$ cat src/rtl/ewb_queue.sv
// External write buffer between the L2 memory side and physical memory: queues victim
// writebacks, forwards hits, lets misses bypass. Optional coalescing via EWB_COALESCE_EN.
module ewb_queue #(
  parameter int unsigned DEPTH  = 4,
  parameter int unsigned LINE_W = 256,
  parameter int unsigned ADDR_W = 32
) (
  input  logic                       clk,
  input  logic                       rst,
  input  logic                       cache_read,
  input  logic                       cache_write,
  input  logic [ADDR_W-1:0]          cache_addr,
  input  logic [LINE_W-1:0]          cache_wdata,
  output logic                       cache_resp,
  output logic [LINE_W-1:0]          cache_rdata,
  output logic                       mem_read,
  output logic                       mem_write,
  output logic [ADDR_W-1:0]          mem_address,
  output logic [LINE_W-1:0]          mem_wdata,
  input  logic [LINE_W-1:0]          mem_rdata,
  input  logic                       mem_resp,
  output logic [$clog2(DEPTH+1)-1:0] occupancy,
  output logic [31:0]                ewb_writes_count,
  input  logic                       ewb_writes_reset
);

  localparam int unsigned OFF_W = $clog2(LINE_W / 8);
  localparam int unsigned PTR_W = $clog2(DEPTH);
  localparam int unsigned CNT_W = $clog2(DEPTH + 1);
  localparam logic [ADDR_W-1:0] LINE_MASK = {ADDR_W{1'b1}} << OFF_W;

  typedef enum logic [1:0] {
    IDLE,
    RD,
    WR,
    RESP
  } state_t;

  state_t              state;
  logic [PTR_W-1:0]    head;
  logic [PTR_W-1:0]    tail;
  logic [CNT_W-1:0]    count;
  logic [DEPTH-1:0]    valid;
  logic [ADDR_W-1:0]   line_addr [DEPTH];
  logic [LINE_W-1:0]   line_data [DEPTH];
  logic                resp_q;
  logic [LINE_W-1:0]   rdata_q;

  logic [ADDR_W-1:0]   req_line;
  logic                full;
  logic                rd_hit;
  logic [PTR_W-1:0]    rd_idx;
  logic                co_hit;
  logic [PTR_W-1:0]    co_idx;
  logic [PTR_W-1:0]    scan_idx;
  logic                wr_accept;
  logic [PTR_W-1:0]    wr_idx;
  logic                rd_done;
  logic                pop;

  assign req_line = cache_addr & LINE_MASK;
  assign full     = (count == CNT_W'(DEPTH));

  // Scan oldest to youngest so the last match seen is the youngest one.
  always_comb begin
    rd_hit   = 1'b0;
    rd_idx   = head;
    co_hit   = 1'b0;
    co_idx   = head;
    scan_idx = head;
    for (int unsigned i = 0; i < DEPTH; i++) begin
      scan_idx = head + PTR_W'(i);
      if (valid[scan_idx] && (line_addr[scan_idx] == req_line)) begin
        rd_hit = 1'b1;
        rd_idx = scan_idx;
`ifdef EWB_COALESCE_EN
        if (!((state == WR) && (scan_idx == head))) begin
          co_hit = 1'b1;
          co_idx = scan_idx;
        end
`endif
      end
    end
  end

  assign wr_accept = (state == IDLE) && !cache_read && cache_write && (co_hit || !full);
  assign wr_idx    = co_hit ? co_idx : tail;
  assign rd_done   = (state == RD) && mem_resp;
  assign pop       = (state == WR) && mem_resp;

  // Miss data is passed straight through in the mem_resp cycle.
  assign cache_resp  = resp_q | rd_done;
  assign cache_rdata = rd_done ? mem_rdata : rdata_q;
  assign occupancy   = count;

  // Line payload storage; not reset, qualified by the valid bits.
  always_ff @(posedge clk) begin
    if (wr_accept) begin
      line_data[wr_idx] <= cache_wdata;
    end
  end

  // Control FSM, queue pointers and registered downstream outputs.
  always_ff @(posedge clk or posedge rst) begin
    if (rst) begin
      state       <= IDLE;
      head        <= '0;
      tail        <= '0;
      count       <= '0;
      valid       <= '0;
      resp_q      <= 1'b0;
      rdata_q     <= '0;
      mem_read    <= 1'b0;
      mem_write   <= 1'b0;
      mem_address <= '0;
      mem_wdata   <= '0;
      for (int unsigned i = 0; i < DEPTH; i++) begin
        line_addr[i] <= '0;
      end
    end else begin
      resp_q <= 1'b0;
      case (state)
        IDLE: begin
          if (cache_read && rd_hit) begin
            rdata_q <= line_data[rd_idx];
            resp_q  <= 1'b1;
            state   <= RESP;
          end else if (cache_read) begin
            mem_read    <= 1'b1;
            mem_address <= req_line;
            state       <= RD;
          end else if (wr_accept) begin
            if (!co_hit) begin
              valid[tail]     <= 1'b1;
              line_addr[tail] <= req_line;
              tail            <= tail + PTR_W'(1);
              count           <= count + CNT_W'(1);
            end
            resp_q <= 1'b1;
            state  <= RESP;
          end else if (count != '0) begin
            mem_write   <= 1'b1;
            mem_address <= line_addr[head];
            mem_wdata   <= line_data[head];
            state       <= WR;
          end
        end
        RD: begin
          if (mem_resp) begin
            mem_read    <= 1'b0;
            mem_address <= '0;
            state       <= RESP;
          end
        end
        WR: begin
          if (mem_resp) begin
            mem_write   <= 1'b0;
            mem_address <= '0;
            mem_wdata   <= '0;
            valid[head] <= 1'b0;
            head        <= head + PTR_W'(1);
            count       <= count - CNT_W'(1);
            state       <= IDLE;
          end
        end
        RESP: begin
          state <= IDLE;
        end
        default: begin
          state <= IDLE;
        end
      endcase
    end
  end

  // Completed-drain counter; software clear beats a same-cycle increment.
  always_ff @(posedge clk or posedge rst) begin
    if (rst) begin
      ewb_writes_count <= '0;
    end else if (ewb_writes_reset) begin
      ewb_writes_count <= '0;
    end else if (pop) begin
      ewb_writes_count <= ewb_writes_count + 32'd1;
    end
  end

endmodule

$ cat config.mk
export PLATFORM = asap7
export DESIGN_NAME = ewb_queue
export DESIGN_NICKNAME = d
export VERILOG_FILES = /design/src/rtl/ewb_queue.sv
export SDC_FILE = /design/constraint.sdc
export NUM_CORES = 2
export LEC_CHECK = 0
export BUFFER_PORTS_ARGS = -buffer_cell BUFx2_ASAP7_75t_R
export CAP_MARGIN = 10
export CORE_ASPECT_RATIO = 1.4
export CORE_UTILIZATION = 45
export CORNER = BC
export DETAILED_ROUTE_END_ITERATION = 7
export GPL_TIMING_DRIVEN = 1
export PLACE_DENSITY = 0.65
export SYNTH_ARGS = -nofsm -noshare
export SYNTH_HDL_FRONTEND = slang
export SYNTH_SLANG_ARGS = --single-unit
$ cat constraint.sdc
# times in ps, capacitances in fF
create_clock -name clk -period 2590 [get_ports clk]
set_input_delay 518 -clock clk [delete_from_list [all_inputs] [get_ports clk]]
set_output_delay 518 -clock clk [all_outputs]
set_load 2 [all_outputs]
# [Word level (Yosys, flattened, before mapping)]
# Memory sizes are Yosys's and may differ from the RTL's. A register that Yosys moved wholly into a read port is not among the register bits.
# Index checks and enable logic that the tools add are counted.
[classes] n_eq_ne=20 mux=80 order_cmp=13 multipliers=0 reduce_logical=30 add_sub_neg=7 n_bitwise=11 shift=0 div_mod_pow=0
[op_table] cell="256-bit 2-to-1 mux" count=6
[op_table] cell="32-bit 2-to-1 mux" count=16
[op_table] cell="256-bit one-hot mux with 2 select lines" count=1
[op_table] cell="32-bit binary-select mux with 2-bit select" count=4
[op_table] cell="128-bit bitwise mux" count=1
[op_table] cell="32-bit == test" count=4
[op_table] cell="32-bit demux with 2-bit select" count=1
[op_table] cell="32-bit one-hot mux with 2 select lines" count=1
[op_table] cell="32-bit by 1-bit adder with 32-bit output, second input constant" count=1
[op_table] cell="1-bit 2-to-1 mux" count=22
[op_table] cell="2-bit 2-to-1 mux" count=9
[op_table] cell="4-bit 2-to-1 mux" count=4
[op_table] cell="3-bit greater-or-equal comparator, second input constant" count=5
[op_table] cell="2-bit by 3-bit less-than comparator with 1-bit output, second input constant" count=5
[op_table] cell="2-bit NOT with 3-bit output" count=5
[op_table] cell="2-bit != test, second input constant" count=7
[op_table] cell="1-bit logical AND" count=13
[op_table] cell="3-bit 2-to-1 mux" count=4
[op_table] cell="5-bit AND reduction" count=2
[op_table] cell="1-bit binary-select mux with 2-bit select" count=4
[op_table] cell="2-bit one-hot mux with 4 select lines" count=1
[op_table] cell="4-bit one-hot mux with 2 select lines" count=1
[op_table] cell="4-bit AND reduction" count=2
[op_table] cell="2-bit nonzero test" count=4
[op_table] cell="28 further kinds" count=38
[totals] latchBits=0 mem_bits_ro=0 mem_count=1 ramBits=1024 regBits=464 out_inout_bits=582 in_bits=550 word_cells=177
[memory_table] memory="line_data" words=4 width=256 rd=2 rd_clocked_by_memory_dff=1 write_ports=1 line_no="45" text="logic [LINE_W-1:0] line_data [DEPTH];"

# [Logic depth before layout (Yosys ltp)]
[depth] depth_word=13 mapped_depth=18 ltp_nobuf=11

# [Worst setup path after synthesis]
# Ideal clock, no wire load.
[synth_path] kind="input to output" startpoint="input port mem_resp" endpoint="output port cache_rdata[0]" arrival_time_ps=633.6 stages=6 required_time_ps=2072.0 n_path_buf=3 path_slack_ps=1438.4 path_cell_list="AND3x1 -> BUFx2 -> BUFx2 -> BUFx2 -> NOR2x1 -> AO21x1"
[synth_between] elab_chain_cells=2
[synth_rtl] element="from (decl)" line_no="21" text="input logic mem_resp,"
[synth_rtl] element="1-bit logical AND" line_no="88" text="assign rd_done = (state == RD) && mem_resp;"
[synth_rtl] element="256-bit 2-to-1 mux" line_no="93" text="assign cache_rdata = rd_done ? mem_rdata : rdata_q;"
[synth_rtl] element="to (decl)" line_no="15" text="output logic [LINE_W-1:0] cache_rdata,"
# No other way between the ends.

# [Worst setup path in the final report]
[layout_path] startpoint="input port mem_resp" endpoint="output port cache_rdata[221]"
# The elaborated chain is that of the path after synthesis.

==> impl_metrics.yaml <==
die:
  die_y_um: 69.8
  row_count: 250
  die_area_um2: 3520
  die_x_um: 50.4
  initial_core_util_pct: 45.2
  core_area_um2: 3270
  pin_count: 1132
place:
  portBuffers: 1121
  dp_hpwl_um: 27800
  place_congestion: 0.660
clock_tree:
  post_cts_resized: 0
  path_clk_slew_ps: 14
  htreeDepth: 3
  cts_made_buffers: 87
  cts_tree: "built"
  holdBufCountCts: 0
  worstSkewPairLatency_ps: 93
  cts.sinks: 1719
  root_buffer: "BUFx16f"
  clock_path_buffers: 3
  postCtsSetupBuffers: 0
layout:
  finish.utilization_pct: 49.0
  areaGrowthSynthToFinish_pct: 8.38
  layout_common_cells: "1895 x AO21x1, 1701 x NAND2x1, 1140 x BUFx2"
  fin_nets: 13254
  drive_gt1_share_pct: 29.4
  final_common_cell: "AO21x1"
  diodes: 0
timing:
  period_minus_slack_ps: 1448
  relSlewSlack_pct: -29.7
  rsz0062_at_grt: "no"
  slew_viol_final: 228
  finalCritPeriodShare_pct: 55.9
  hold_violations: 0
  setup_viol: 0
  skew_ps: 13.6
  worst_pin_slew_ps: 415
  fmaxAchievable_ghz: 0.691
  fin_tns_setup_ps: 0
power_and_ir_drop:
  seq_power_share_pct: 31.6
  power.density_nw_per_um2: 4130
  switchingPower_mw: 2.58
  intPower_mw: 4.03
  clockPowerShare_pct: 13.5
  leakage_nw: 971
  switching_share_pct: 39.0
  ir_worst_vdd_mv: 1.56
  p_comb_share_pct: 54.9
detailed_routing:
  drc: 0
  num_vias: 111871
  vias_per_cell: 8.35
  dr.pass1.iters: 6
  initialDrtViolationCount: 2578
  routedWlPerCell_um: 3.22
  drt_wl_total_um: 43100
  drtAntennaViolNets: 0
critical_path:
  path_max_fanout: 93
  crit_path_end_kind: "primary output"
  arrival_ps: 930
  critPathLaunchType: "input pin"
  critPathKind: "input pin to primary output"
  required_ps: 2072
job:
  drv_cap: 0
min_path:
  holdCritPathClass: "flop to flop"
yosys:
  yosysWarnings: 1
  syn_area_um2: 1480
  postSynthCellCount: 11617
  ys_ff_latch: 1719
  avgSynthCellArea_um2: 0.127
  synth_seq_area_share_pct: 38.0
  synth_flop_cell: "DFFHQNx1"
  synth_async_sr_flop_share_pct: 40.4
  synth_cell_types: 42
global_routing:
  grt_pass1_wl_um: 61600
  grtUsageTotal_pct: 14.1
  grt_pass1_vias: 100831
  grt_max_degree: 145
  grt_overflow_total: 0
status:
  violations: "slew limit"
  status: "finished with violations"
worst paths after layout:
check	slack, ps	depth (start not counted)	to	start
worst max-delay path	1142	8	cache_rdata[221]	mem_resp
worst min-delay path	45	1	valid[1]$_DFFE_PP0P_	valid[1]$_DFFE_PP0P_
worst max register to register	1567	19	rdata_q[83]$_DFFE_PP0P_	co_idx[0]$_DFFE_PP0P_
worst min register to register	45	1	valid[1]$_DFFE_PP0P_	valid[1]$_DFFE_PP0P_
max in group asynchronous	1853	5	mem_wdata[118]$_DFFE_PP0P_	rst
min in group asynchronous	430	2	mem_wdata[222]$_DFFE_PP0P_	rst
state kept, by name (all words and copies together) (netlist names), 3 cells and up:
| register | cells |
|---|---|
| ewb_writes_count | 32 |
| line_addr | 108 |
| line_data | 1024 |
| mem_address | 27 |
| mem_wdata | 256 |
| occupancy | 3 |
| rdata_q | 256 |
| valid | 4 |
final cells by class:
type | count | area, um^2
clock buffer | 131 | 44.2
tap | 626 | 18.3
clock inverter | 32 | 3.97
timing repair buffer | 1263 | 98.9
tie | 700 | 30.6
inverter | 682 | 30.0
fill | 16256 | 1660
multi-input combinational | 8251 | 813
sequential | 1719 | 562
power by group through the flow:
stage               sequential (mW)  combinational [mW]  clock [mW]
finish                         2.09                3.63       0.892
global route                   2.11                3.74       0.926
CTS                            2.09                3.56       0.900
detailed placement             2.12                3.55           0
global placement               2.11                3.51           0
floorplan                      2.11                3.01           0
critical path: stages:
cell and delay, ps:
BUFx2 15, AND3x4 46, BUFx3 58, BUFx6f 41
BUFx6f 44, NOR2x1 22, AO21x1 20, BUFx2 16
stage by stage:
stage	instances	hold WS (ps)	power, mW	instance area (um^2)	worst slack, ps
after floorplan	12315	41.0	5.12	1510	730
after global placement	13233	43.9	5.62	1550	1196
after detailed placement	13233	43.9	5.67	1550	1189
after CTS	13396	44.1	6.55	1600	1190
after global routing	13404	45.2	6.78	1600	1146
final	13404	44.6	6.61	1600	1142
layer usage:
metal | wire length, um | share of wire [%] | GRT usage (%)
M4 | 5210 | 12 | 4.14
M3 | 21500 | 50 | 30.1
M2 | 14800 | 34 | 30.9
M5 | 1590 | 3.7 | 3.19
M6 | 13 | 0.030 | 0.0210
M7 | 37 | 0.086 | 0.111
synth_stat cells, drive strengths merged, types with 44 or more instances:
cell type | n | area share, %
AO21 | 1896 | 11
NAND2 | 1704 | 10
NOR2 | 1066 | 6.3
DFFHQN | 1024 | 20
BUF | 963 | 4.9
AND2 | 954 | 5.6
DFFASRHQN | 695 | 18
INV | 682 | 2.0
OA211 | 591 | 4.7
AND3 | 543 | 3.2
OA21 | 407 | 2.8
OAI21 | 300 | 2.4
AO31 | 255 | 4.0
AOI21 | 67 | 0.53
XNOR2 | 67 | 0.73
OR3 | 61 | 0.36
AO22 | 60 | 0.53
OR4 | 44 | 0.30
OR5 | 44 | 0.35
cells by family (layout without fill, tap and decap cells):
family | count (synthesis) | after routing | synth area share [%]
flops | 1719 | 1719 | 38.0
buf+inv | 1645 | 2108 | 6.95
xor+xnor | 70 | 70 | 0.760
other cells | 2 | 700 | 0.00592
simple gates | 4479 | 4479 | 26.8
fa+ha+maj | 1 | 1 | 0.00888
compound gates | 3701 | 3701 | 27.5
Note: power is estimated with default switching activity, not from simulation.
